### src/rtl/katapayadi_pkg.sv
// Shared definitions for the katapayadi front-end and decoder side.
package katapayadi_pkg;

  typedef enum logic [1:0] {
    FILL   = 2'd0,
    LAUNCH = 2'd1,
    WAIT   = 2'd2
  } kfl_state_t;

  localparam int unsigned KP_MAX_FRAME = 15;

  function automatic logic kp_is_letter(input logic [7:0] b);
    return ((b >= 8'h41) && (b <= 8'h5A)) || ((b >= 8'h61) && (b <= 8'h7A));
  endfunction

endpackage

### src/rtl/katapayadi_frame_loader.sv
// Packs ASCII letters from a byte stream into a frame buffer and launches
// one hash job per frame, holding the buffer until done or watchdog expiry.
module katapayadi_frame_loader
  import katapayadi_pkg::*;
#(
  parameter int unsigned MAX_INPUT = 16,
  parameter int unsigned LEN_WIDTH = 4,
  parameter int unsigned TIMEOUT   = 64
) (
  input  logic                   clk,
  input  logic                   rst_n,
  input  logic [7:0]             s_data,
  input  logic                   s_valid,
  input  logic                   s_last,
  output logic                   s_ready,
  output logic [8*MAX_INPUT-1:0] char_buf,
  output logic [LEN_WIDTH-1:0]   frame_len,
  output logic                   hash_start,
  input  logic                   hash_done,
  output logic                   busy,
  output logic                   frame_truncated,
  output logic                   timeout_err,
  output logic [15:0]            frame_count
);

  localparam int unsigned          WD_W    = (TIMEOUT > 2) ? $clog2(TIMEOUT) : 1;
  localparam logic [LEN_WIDTH-1:0] LEN_MAX = '1;
  localparam logic [WD_W-1:0]      WD_LAST = WD_W'(TIMEOUT - 1);

  kfl_state_t      state;
  logic [WD_W-1:0] wd;
  logic            take;

  assign s_ready = (state == FILL);
  assign busy    = (state != FILL);
  assign take    = s_valid && s_ready;

  always_ff @(posedge clk or negedge rst_n) begin
    if (!rst_n) begin
      state           <= FILL;
      wd              <= '0;
      char_buf        <= '0;
      frame_len       <= '0;
      hash_start      <= 1'b0;
      frame_truncated <= 1'b0;
      timeout_err     <= 1'b0;
      frame_count     <= '0;
    end else begin
      hash_start <= 1'b0;
      case (state)
        FILL: begin
          if (take) begin
            if (kp_is_letter(s_data)) begin
              if (frame_len == LEN_MAX) begin
                frame_truncated <= 1'b1;
              end else begin
                char_buf[{frame_len, 3'b000} +: 8] <= s_data;
                frame_len                          <= frame_len + 1'b1;
              end
            end
            if (s_last) begin
              state      <= LAUNCH;
              hash_start <= 1'b1;
            end
          end
        end
        LAUNCH: begin
          state <= WAIT;
          wd    <= '0;
        end
        WAIT: begin
          wd <= wd + 1'b1;
          // done takes priority over a watchdog expiry in the same cycle
          if (hash_done || (wd == WD_LAST)) begin
            if (hash_done) frame_count <= frame_count + 1'b1;
            else           timeout_err <= 1'b1;
            state           <= FILL;
            char_buf        <= '0;
            frame_len       <= '0;
            frame_truncated <= 1'b0;
          end
        end
        default: state <= FILL;
      endcase
    end
  end

endmodule

### config.mk
export PLATFORM = asap7
export DESIGN_NAME = katapayadi_frame_loader
export DESIGN_NICKNAME = d
export VERILOG_FILES = /design/src/rtl/katapayadi_pkg.sv /design/src/rtl/katapayadi_frame_loader.sv
export SDC_FILE = /design/constraint.sdc
export NUM_CORES = 1
export LEC_CHECK = 0
export ABC_AREA = 1
export BUFFER_PORTS_ARGS = -buffer_cell BUFx2_ASAP7_75t_R
export CAP_MARGIN = 20
export CORE_UTILIZATION = 45
export CORNER = BC
export CTS_CLUSTER_SIZE = 10
export DETAILED_ROUTE_END_ITERATION = 7
export GPL_TIMING_DRIVEN = 1
export PLACE_DENSITY = 0.76
export SYNTH_ARGS = -nofsm -noshare
export SYNTH_HDL_FRONTEND = slang
export SYNTH_SLANG_ARGS = --single-unit
### constraint.sdc
# times in ps, capacitances in fF
create_clock -name clk -period 330 [get_ports clk]
set_input_delay 33 -clock clk [delete_from_list [all_inputs] [get_ports clk]]
set_output_delay 33 -clock clk [all_outputs]
set_load 1 [all_outputs]
; Word level (Yosys, flattened, before mapping)
; Index checks and enable logic that the tools add are counted.
[word_totals]
regBits = 159
output_inout_bits = 153
[op_classes]
add_sub_neg = 4
bitwise = 1
muxes = 24
order_cmp = 4
n_reduce_logical = 14
shifts = 2
n_eq_ne = 10
[op_table]
columns = operator, count
row1 = $mux W128, 4
row2 = $pmux W128 S2, 1
row3 = $bwmux W128, 1
row4 = $shift A8 B9 Y128 const A, 1
row5 = $shiftx A8 B9 Y128, 1
row6 = $add A16 B1 Y16 const B, 1
row7 = $ge A8 B7 Y1 const B, 2
row8 = $le A8 B7 Y1 const B, 2
row9 = $mux W4, 4
row10 = $pmux W6 S2, 1
row11 = $reduce_and A5 Y1, 2
row12 = $neg A7 Y9, 1
row13 = $reduce_and A3 Y1, 3
row14 = $pmux W4 S2, 1
row15 = $mux W1, 7
row16 = $add A6 B1 Y6 const B, 1
row17 = $eq A6 B6 Y1 const B, 1
row18 = $mux W2, 3
row19 = $ne A2 B1 Y1 const B, 3
row20 = $ne A2 B2 Y1 const B, 3
row21 = $pmux W2 S3, 1
row22 = $reduce_bool A2 Y1, 3
row23 = $add A4 B1 Y4 const B, 1
row24 = $eq A4 B4 Y1 const B, 1
row25 = 7 further kinds, 10

; Logic depth before layout (Yosys ltp)
; Gate-level depths: netlist (run 1).
[logic_depth]
depth_word = 7
mapped_depth = 11

; Least setup slack after synthesis (run 1)
; OpenSTA, ideal clock, no wires.
[synth_timing]
kind = reg-to-reg
from = register state[0]
to = register char_buf[100]
setup_ps = 15.0
path_buffers = 3
t_arrival_ps = 224.4
synth_period_minus_slack_ps = 239.5
path_slack_ps = 90.5
stages_incl_launch_ff = 12
path_cell_list = DFFASRHQNx1 > BUFx3 > INVx2 > NOR2x2 > NAND2x1 > AOI21x1 > INVx2 > NAND3x1 > BUFx6f > BUFx2 > OAI21x1 > NAND2x1
[synth_via]
elab_chain_len = 4
[synth_rtl]
columns = item, line_no
row1 = start: declaration, katapayadi_frame_loader.sv:30  ; kfl_state_t state;
row2 = start signal: assignment, katapayadi_frame_loader.sv:40  ; state <= FILL;
row3 = start signal: assignment, katapayadi_frame_loader.sv:62  ; state <= LAUNCH;
row4 = start signal: assignment, katapayadi_frame_loader.sv:68  ; state <= WAIT;
row5 = $logic_not A2 Y1, "katapayadi_frame_loader.sv:34, katapayadi_frame_loader.sv:50"
row6 = $logic_and A1 B1 Y1, katapayadi_frame_loader.sv:36  ; assign take = s_valid && s_ready;
row7 = $ne A2 B1 Y1 (no source line), n/a
row8 = $reduce_and A5 Y1 (no source line), n/a
row9 = end signal: indexed assignment, katapayadi_frame_loader.sv:57  ; char_buf[{frame_len, 3'b000} +: 8] <= s_data;
row10 = end: declaration, katapayadi_frame_loader.sv:16  ; output logic [8*MAX_INPUT-1:0] char_buf,
; Parallel ways exist; a longest one is shown, timed or not.
; A chain may end at the register's enable or synchronous reset.

; Final worst setup path (run 1)
[layout_timing]
from = register state[0]
to = register char_buf[7]
; The elaborated chain is that of the path after synthesis.

==> flow_summary.json, run 1 <==
{
  "p_leak_nw": 76.8,
  "power_frac_comb_pct": 42.8,
  "io_pins": 166,
  "post-place-ws_ps": 60.0,
  "clock-sinks": 159,
  "area_delta_synth_final_pct": 19.4,
  "avgSynthCellArea_sq_um": 0.144,
  "cts_buffers": 17,
  "power.net_switching_w": 0.00111,
  "relSlewSlack_pct": 44.3,
  "sw_frac_of_total_pct": 44.7,
  "wl_per_cell_um": 2.00,
  "fin_setup_tns_ps": 0,
  "yosys.area.top_type": "DFFASRHQNx1",
  "dp.cells": 1321,
  "synth-seq-cells": 159,
  "async_flop_share_pct": 100,
  "initial_core_util_pct": 45.4,
  "holdPathStages": 4,
  "grt_max_degree": 62,
  "grt_usage_pct": 9.30,
  "cts_tree": "done",
  "n_antenna_cell": 0,
  "worst-setup-path-type": "reg2reg",
  "post-route-min-period_ps": 278,
  "htree_levels": 4,
  "irDropWorstVdd_mv": 5.67,
  "drive_above_1_share_pct": 23.0,
  "slew_violations": 0,
  "synth_warnings": 1,
  "synthTopCellsByArea": "DFFASRHQNx1, NAND3x1, OAI21x1, NAND2x1, INVx1",
  "worst_slew_pin_slew_ps": 178,
  "drc_errors": 0,
  "internal_power_w": 0.00137,
  "hpwl_um": 2040,
  "die-height_um": 19.1,
  "die_area_sq_um": 365,
  "overflow": 0,
  "grt_pass1_wl_um": 4290,
  "fp.dieW_um": 19.1,
  "yosys_most_used_dff": "DFFASRHQNx1",
  "setup_viol": 0,
  "portBuffers": 165,
  "final-hold-violation-count": 0,
  "fmax_mhz": 3590,
  "ys_seq_area_share_pct": 45.7,
  "vias_per_cell": 6.42,
  "worst_slack_ps": 51.7,
  "vias": 8730,
  "worst-r2r-cell-count": 8,
  "synth_top_area_share_pct": 45.7,
  "power.density_nw_per_um2": 15800,
  "r2r-start": "state[0]$_DFFE_PN0P_",
  "netlist_instances": 915,
  "drv_cap": 0,
  "holdWs_ps": 3.50,
  "period_share_pct": 84.3,
  "hold_start": "s_last",
  "drt_iter0_markers": 148,
  "syn_area_sq_um": 132,
  "nets": 1234,
  "synth_top_cells_by_count": "INVx1, DFFASRHQNx1, NAND2x1",
  "fp-row-count": 63,
  "r2r_end": "char_buf[7]$_DFFE_PN0P_",
  "core_sq_um": 290,
  "clk_latency_ps": 65,
  "drt_first_pass_iters": 4,
  "clkPwrFrac_pct": 26.8,
  "postRouteAntennaNets": 0,
  "cts.path.max_buffers": 2,
  "required_ps": 378,
  "fin_skew_ps": 5.25,
  "path_clk_slew_ps": 15,
  "critPathMaxFanout": 37,
  "rsz0062_at_grt": "false",
  "synth.most_common_cell": "INVx1",
  "place_congestion": 0.534,
  "report.power.total_w": 0.00248,
  "cts-root-buf": "BUFx4",
  "crit_path_end_kind": "flip-flop",
  "fin_cells": 1360,
  "seqPwrFrac_pct": 30.4,
  "hold_end": "state[0]$_DFFE_PN0P_",
  "reg2reg_setup_slack_ps": 52,
  "start_kind": "flip-flop",
  "drt-total-wl_um": 2720,
  "arrival_ps": 326,
  "yosysUniqueCellTypes": 29,
  "min_path_type": "in2reg",
  "grt_pass1_vias": 8237,
  "status": "complete, no violations"
}
## sequential cells by signal, indices dropped and copies added (netlist names)
register / flops
frame_len: 4
hash_start: 1
state: 2
wd: 6
frame_count: 16
frame_truncated: 1
timeout_err: 1
char_buf: 128
## cell type report
class	count	area, sq um
Clock buffer	20	3.85
Clock inverter	12	1.17
Fill cell	1565	133
Inverter	182	8.02
Multi-Input combinational cell	510	58.6
Sequential cell	159	60.3
Tap cell	126	3.67
Tie cell	159	6.95
Timing Repair Buffer	192	14.8
## power by group through the flow
stage,clock network [W],logic [W],registers [W]
floorplan,0,0.000867,0.000742
global placement,0,0.00106,0.000766
detailed placement,0,0.00107,0.000768
CTS,0.000670,0.00107,0.000755
global route,0.000691,0.00111,0.000762
finish,0.000664,0.00106,0.000755
## critical path, cell delays in order, from the launching register on
cell	delay, ps
DFFASRHQNx1	68
INVx2	17
NOR2x2	11
NAND2x1	12
AOI21x1	26
INVx2	15
NAND3x2	28
BUFx6f	29
OA21x2	29
## cells by family (layout without fill, tap and decap cells)
logic type             after synthesis  count (layout)  share of synthesized area (%)
AND/OR/NAND/NOR                    346             346                           29.7
buffers and inverters              245             406                           9.85
flip-flops                         159             159                           45.7
AO/OA/AOI/OAI                      150             150                           13.0
XOR/XNOR                            14              14                           1.70
other                                1             159                         0.0332
## metrics by stage
step,util [%],instance area [sq um]
floorplan,-,139
global placement,52.3,152
detailed placement,52.3,152
CTS,54.2,157
global route,54.2,157
finish,54.2,157
## layer usage
layer / wire length [um] / vias to the layer above / track usage [%]
M3: 1390 / 509 / 19.4
M6: 0 / 0 / 0
M1: - / 3268 / -
M2: 957 / 4848 / 20.5
M5: 66 / 0 / 2.02
M4: 309 / 105 / 3.53
M7: 0 / - / 0
## layout by cell type, fill, tap and decap left out, types with 2 or more instances in the layout
cell type      n
INVx1        178
BUFx2        172
DFFASRHQNx1  159
TIEHIx1      159
NAND2x1      131
NAND3x1      113
OAI21x1      112
NOR2x1        52
AND3x1        24
OA21x2        22
BUFx10        16
AND2x2        15
XOR2x2        14
BUFx3         12
INVx5          9
BUFx6f         9
AOI21x1        7
INVx2          4
AO21x1         4
OR4x1          2
NOR2x2         2
AO32x1         2
AO22x1         2
INVx4          2
## timing repair
item	4_1_cts	5_1_grt
setup buffers	0	0
hold endpoints to repair	26	1
gates resized for setup	0	0
hold buffers	6	1
## worst max-delay path by stage
stage	from	to	slack, ps
floorplan	state[0]$_DFFE_PN0P_	char_buf[100]$_DFFE_PN0P_	91
global placement	frame_len[2]$_DFFE_PN0P_	char_buf[65]$_DFFE_PN0P_	61
detailed placement	frame_len[2]$_DFFE_PN0P_	char_buf[65]$_DFFE_PN0P_	60
CTS	frame_len[1]$_DFFE_PN0P_	char_buf[65]$_DFFE_PN0P_	55
global route	frame_len[1]$_DFFE_PN0P_	char_buf[65]$_DFFE_PN0P_	41
finish	state[0]$_DFFE_PN0P_	char_buf[7]$_DFFE_PN0P_	52
(Power assumes the default switching activity.)
==> run 2: changes to the inputs <==
Clock period 330 ps to 275 ps, I/O delays scaled along.
==> run 2 against run 1 <==
Effect of this change: critical path type unchanged; cell area grew 1.1%; clock power increased by 20%; clock skew is 0.47 ps higher.
==> flow_summary.json, run 2 (synthesis gave the netlist of run 1 again) <==
{
  "grt_pass1_vias": 8380,
  "wl_m2_um": 1020,
  "drt_iter0_markers": 216,
  "cts-root-buf": "BUFx4",
  "power.net_switching_w": 0.00135,
  "crit_buf_inv": 2,
  "reg_top3": "char_buf: 128 flops, frame_count: 16 flops, wd: 6 flops",
  "crit_path_end_kind": "flip-flop",
  "final_cell_mix": "INVx1, BUFx2, DFFASRHQNx1, TIEHIx1, NAND2x1",
  "fin_cells": 1376,
  "rsz0062_at_grt": "false",
  "drt-total-wl_um": 2830,
  "wl_m4_um": 291,
  "seq_area_sq_um": 60.3,
  "htree_levels": 4,
  "overflow": 0,
  "path_clk_slew_ps": 19,
  "regMostFlops": "char_buf",
  "sw_frac_of_total_pct": 44.8,
  "required_ps": 332,
  "drc_errors": 0,
  "drv_cap": 0,
  "portBuffers": 165,
  "cts.path.max_buffers": 2,
  "fin_setup_tns_ps": 0,
  "wl_per_cell_um": 2.05,
  "arrival_ps": 322,
  "vias_per_cell": 6.49,
  "cts_buffers": 17,
  "postRouteAntennaNets": 0,
  "final-hold-violation-count": 0,
  "fp-row-count": 63,
  "drt_first_pass_iters": 4,
  "grt_usage_pct": 9.64,
  "post_cts_resized": 0,
  "largest_reg_flops": 128,
  "place_congestion": 0.546,
  "core_sq_um": 290,
  "holdWs_ps": 5.03,
  "drive_above_1_share_pct": 24.0,
  "area_delta_synth_final_pct": 20.8,
  "multi_input_area_sq_um": 58.6,
  "status": "complete, no violations",
  "start_kind": "flip-flop",
  "p_leak_nw": 78.5,
  "vias": 8927,
  "internal_power_w": 0.00166,
  "num-fill-cells": 1508,
  "irDropWorstVdd_mv": 7.38,
  "dp.cells": 1332,
  "grt_max_degree": 36,
  "fin_util_pct": 54.8,
  "worst_slew_pin_slew_ps": 99.8,
  "wl_m3_um": 1440,
  "die-height_um": 19.1,
  "n_antenna_cell": 0,
  "fp.dieW_um": 19.1,
  "setup_viol": 0,
  "power.density_nw_per_um2": 18900,
  "cts_setup_buffers": 0,
  "initial_core_util_pct": 45.4,
  "period_share_pct": 96.6,
  "path_cells": "BUFx6f, NAND2x2, NOR2x1, NAND2x1, NOR2x1, AOI21x1, NOR3x2, BUFx6f, NAND3x1, NAND2x1",
  "cp_top_family": "simple AND/OR/NAND/NOR gates",
  "critPathMaxStageDelay_ps": 55,
  "grt_pass1_wl_um": 4430,
  "fin_skew_ps": 5.72,
  "io_pins": 166,
  "hpwl_um": 2120,
  "post-route-min-period_ps": 266,
  "clk_latency_ps": 66,
  "worst-setup-path-type": "reg2reg",
  "seqPwrFrac_pct": 29.5,
  "die_area_sq_um": 365,
  "slowest_stage": "DFFASRHQNx1",
  "power_frac_comb_pct": 44.0,
  "clkPwrFrac_pct": 26.4,
  "min_path_type": "in2reg",
  "cts_tree": "done",
  "fmax_mhz": 3770,
  "relSlewSlack_pct": 68.8,
  "slew_violations": 0,
  "clock-sinks": 159,
  "critPathMaxFanout": 30,
  "nets": 1250
}
run 2: cell count changes in the layout (fill, tap and decap cells not counted), sizes merged:
cell / before / now
BUF: 212 / 228
INV: 194 / 193
CKINVDC: 0 / 1
run 2: stage by stage:
step / setup WS [ps] / cell area, sq um / power [W]
2_1_floorplan: 35.5 / 139 / 0.00193
3_3_place_gp: 31.7 / 153 / 0.00222
3_5_place_dp: 27.1 / 153 / 0.00223
4_1_cts: 22.7 / 159 / 0.00303
5_1_grt: 0.282 / 159 / 0.00312
6_report: 9.41 / 159 / 0.00301
run 2: area by class of cell:
cell class	count	share of cell area, %
flip-flops and latches	159	37.9
clock buffers	20	2.35
well taps	126	2.31
repair buffers	208	10.3
tie cells	159	4.37
inverters	182	5.04
clock inverters	12	0.889
multi-input cells	510	36.8
run 2: final timing paths:
kind                                               from                    endpoint  slack [ps]  depth (start not counted)
worst max-delay path               state[1]$_DFFE_PN0P_    char_buf[52]$_DFFE_PN0P_           9                         10
worst min register to register  timeout_err$_DFFE_PN0P_     timeout_err$_DFFE_PN0P_          38                          1
worst max register to register     state[1]$_DFFE_PN0P_    char_buf[52]$_DFFE_PN0P_           9                         10
worst min-delay path                          hash_done  frame_count[2]$_DFFE_PN0P_           5                          4
min in group asynchronous                         rst_n    char_buf[36]$_DFFE_PN0P_           5                          4
max in group asynchronous                         rst_n    char_buf[66]$_DFFE_PN0P_         196                          5
run 2: layer usage:
metal  share of wire (%)  vias up  GRT usage, %
M2                    36     5019          20.7
M1                     -     3300             -
M6                     0        0             0
M3                    51      510          20.3
M4                    10       98          3.73
M7                     0        -             0
M5                   2.6        0          2.27
run 2: worst register-to-register path, stage delays in order, from the launching register on:
cell	delay, ps
DFFASRHQNx1	55
BUFx6f	25
NAND2x2	18
NOR2x1	15
NAND2x1	12
NOR2x1	9
AOI21x1	17
NOR3x2	19
BUFx6f	24
NAND3x1	53
NAND2x1	8
run 2: repair_timing:
action,4_1_cts,5_1_grt
hold endpoints to repair,52,0
hold buffers,12,0
setup endpoints to repair,0,0
run 2: power by group through the flow:
stage,sequential [W],clock [W],combinational (W)
2_1_floorplan,0.000890,0,0.00104
3_3_place_gp,0.000902,0,0.00132
3_5_place_dp,0.000906,0,0.00133
4_1_cts,0.000891,0.000804,0.00133
5_1_grt,0.000897,0.000828,0.00139
6_report,0.000889,0.000796,0.00133
==> run 3: changes to the inputs <==
Settings changed: ABC_AREA 1 to not set, PLACE_DENSITY 0.76 to 0.78.
==> run 3 against run 2 <==
Effect of this change: worst hold slack worse by 3.5 ps; utilization increased by 3.6 points; die area down 20%; power decreased by 9.7%; register-to-register slack improved by 15 ps; largest cell class unchanged; largest power group is now sequential cells; cell count decreased by 19%; non-clock buffer count is 10 lower.
==> flow_summary.json, run 3 <==
{
  "start_kind": "flip-flop",
  "fin_skew_ps": 4.06,
  "synth_warnings": 1,
  "yosysUniqueCellTypes": 37,
  "required_ps": 322,
  "postRouteAntennaNets": 0,
  "portBuffers": 165,
  "regMostFlops": "char_buf",
  "setup_viol": 0,
  "post-route-min-period_ps": 251,
  "nets": 1008,
  "path_clk_slew_ps": 13,
  "ys_seq_area_share_pct": 58.5,
  "relSlewSlack_pct": 62.9,
  "crit_path_end_kind": "flip-flop",
  "period_share_pct": 91.2,
  "post-place-ws_ps": 33.5,
  "cts_buffers": 17,
  "fmax_mhz": 3990,
  "grt_usage_pct": 9.55,
  "netlist_instances": 655,
  "wl_per_cell_um": 2.09,
  "worst-setup-path-type": "reg2reg",
  "htree_levels": 4,
  "final_common_cell": "BUFx2",
  "path_cells": "BUFx3, INVx2, OR3x1, OA21x2, AND2x4, AO32x1",
  "vias": 7758,
  "critPathMaxStageDelay_ps": 50,
  "async_flop_share_pct": 100,
  "status": "complete, no violations",
  "place_congestion": 0.569,
  "clk_latency_ps": 62,
  "synthTopCellsByArea": "DFFASRHQNx1, AO32x1, INVx1, OAI22x1, NOR2x1",
  "final-hold-violation-count": 0,
  "drt_first_pass_iters": 4,
  "cts_setup_buffers": 0,
  "critPathMaxFanout": 49,
  "hpwl_um": 1690,
  "avgSynthCellArea_sq_um": 0.157,
  "grt_pass1_vias": 6834,
  "cts.path.max_buffers": 2,
  "irDropWorstVdd_mv": 5.91,
  "fp-row-count": 55,
  "worst_slack_ps": 24.1,
  "min_path_type": "in2reg",
  "rsz0062_at_grt": "false",
  "slew_violations": 0,
  "cp_top_family": "compound AO/OA/AOI/OAI gates",
  "crit_buf_inv": 2,
  "drt_iter0_markers": 335,
  "vias_per_cell": 6.94,
  "overflow": 0,
  "die_area_sq_um": 293,
  "grt_max_degree": 70,
  "io_pins": 166,
  "cts-root-buf": "BUFx4",
  "die-height_um": 17.1,
  "drt-total-wl_um": 2340,
  "drc_errors": 0,
  "yosys.area.top_type": "DFFASRHQNx1",
  "fin_setup_tns_ps": 0,
  "synth_top_cells_by_count": "INVx1, DFFASRHQNx1, AO32x1",
  "area_delta_synth_final_pct": 26.8,
  "grt_pass1_wl_um": 3650,
  "reg_top3": "char_buf: 128 flops, frame_count: 16 flops, wd: 6 flops",
  "n_antenna_cell": 0,
  "largest_reg_flops": 128,
  "drive_above_1_share_pct": 29.0,
  "power.density_nw_per_um2": 20800,
  "synth_top_area_share_pct": 58.5,
  "initial_core_util_pct": 46.1,
  "synth-seq-cells": 159,
  "clock-sinks": 159,
  "num-fill-cells": 1222,
  "fp.dieW_um": 17.1,
  "arrival_ps": 298,
  "final_cell_mix": "BUFx2, INVx1, DFFASRHQNx1, TIEHIx1, AO32x1",
  "synth.most_common_cell": "INVx1",
  "slowest_stage": "DFFASRHQNx1",
  "drv_cap": 0,
  "worst_slew_pin_slew_ps": 119,
  "core_sq_um": 224,
  "yosys_most_used_dff": "DFFASRHQNx1",
  "syn_area_sq_um": 103,
  "cts_tree": "done",
  "p_leak_nw": 57.7
}
run 3: cell type report:
| cell class | count | area (sq um) | share of cell area [%] |
|---|---|---|---|
| inverter | 165 | 7.28 | 5.57 |
| tie | 159 | 6.95 | 5.32 |
| timing repair buffer | 198 | 14.8 | 11.3 |
| clock inverter | 12 | 1.59 | 1.22 |
| clock buffer | 20 | 4.01 | 3.07 |
| tap | 110 | 3.21 | 2.46 |
| multi-input combinational | 295 | 32.5 | 24.9 |
| sequential | 159 | 60.3 | 46.1 |
run 3: worst paths after layout:
| check | cells after the start | endpoint | start | slack, ps |
|---|---|---|---|---|
| worst max-delay path | 6 | char_buf[116]$_DFFE_PN0P_ | state[0]$_DFFE_PN0P_ | 24 |
| worst min-delay path | 3 | char_buf[60]$_DFFE_PN0P_ | s_data[4] | 2 |
| worst max register to register | 6 | char_buf[116]$_DFFE_PN0P_ | state[0]$_DFFE_PN0P_ | 24 |
| worst min register to register | 1 | char_buf[85]$_DFFE_PN0P_ | char_buf[85]$_DFFE_PN0P_ | 39 |
| max in group asynchronous | 4 | char_buf[91]$_DFFE_PN0P_ | rst_n | 221 |
| min in group asynchronous | 4 | char_buf[69]$_DFFE_PN0P_ | rst_n | 2 |
run 3: repair_timing:
item                                   4_1_cts  5_1_grt
endpoints found under the hold margin       68        1
hold buffers                                19        1
setup endpoints to repair                    0        0
gates resized for setup                      0        0
run 3: metal layers:
| layer | vias to the layer above | GRT usage (%) | routed length, um |
|---|---|---|---|
| M7 | - | 0 | 0 |
| M6 | 0 | 0 | 0 |
| M5 | 0 | 2.43 | 69 |
| M4 | 99 | 3.40 | 308 |
| M3 | 661 | 18.1 | 1120 |
| M2 | 4265 | 23.3 | 840 |
| M1 | 2733 | - | - |
run 3: per-stage QoR:
| stage | util, % | hold WS [ps] | std cells | total power (W) | instance area (sq um) |
|---|---|---|---|---|---|
| global route | 58.4 | 0.490 | 1118 | 0.00281 | 131 |
| global placement | 55.2 | 38.7 | 1066 | 0.00191 | 124 |
| CTS | 58.3 | 0.436 | 1117 | 0.00273 | 131 |
| finish | 58.4 | 1.58 | 1118 | 0.00272 | 131 |
| floorplan | - | 10.6 | 813 | 0.00162 | 110 |
| detailed placement | 55.2 | 38.3 | 1066 | 0.00192 | 124 |
run 3: cells by family after synthesis:
kind of cell    synth area share (%)
simple gates                    12.9
xor+xnor                        2.21
other cells                   0.0425
compound gates                  16.5
buf+inv                         9.88
flops                           58.5
run 3: power by group:
part           switching [W]  leakage [nW]  internal (W)
registers           0.000120          16.5      0.000890
logic               0.000489          36.4      0.000411
clock network       0.000370          4.74      0.000439
total               0.000978          57.7       0.00174
run 3: tightest hold or removal path: stages:
cell	delay, ps
BUFx2	10
BUFx2	20
AO32x1	19
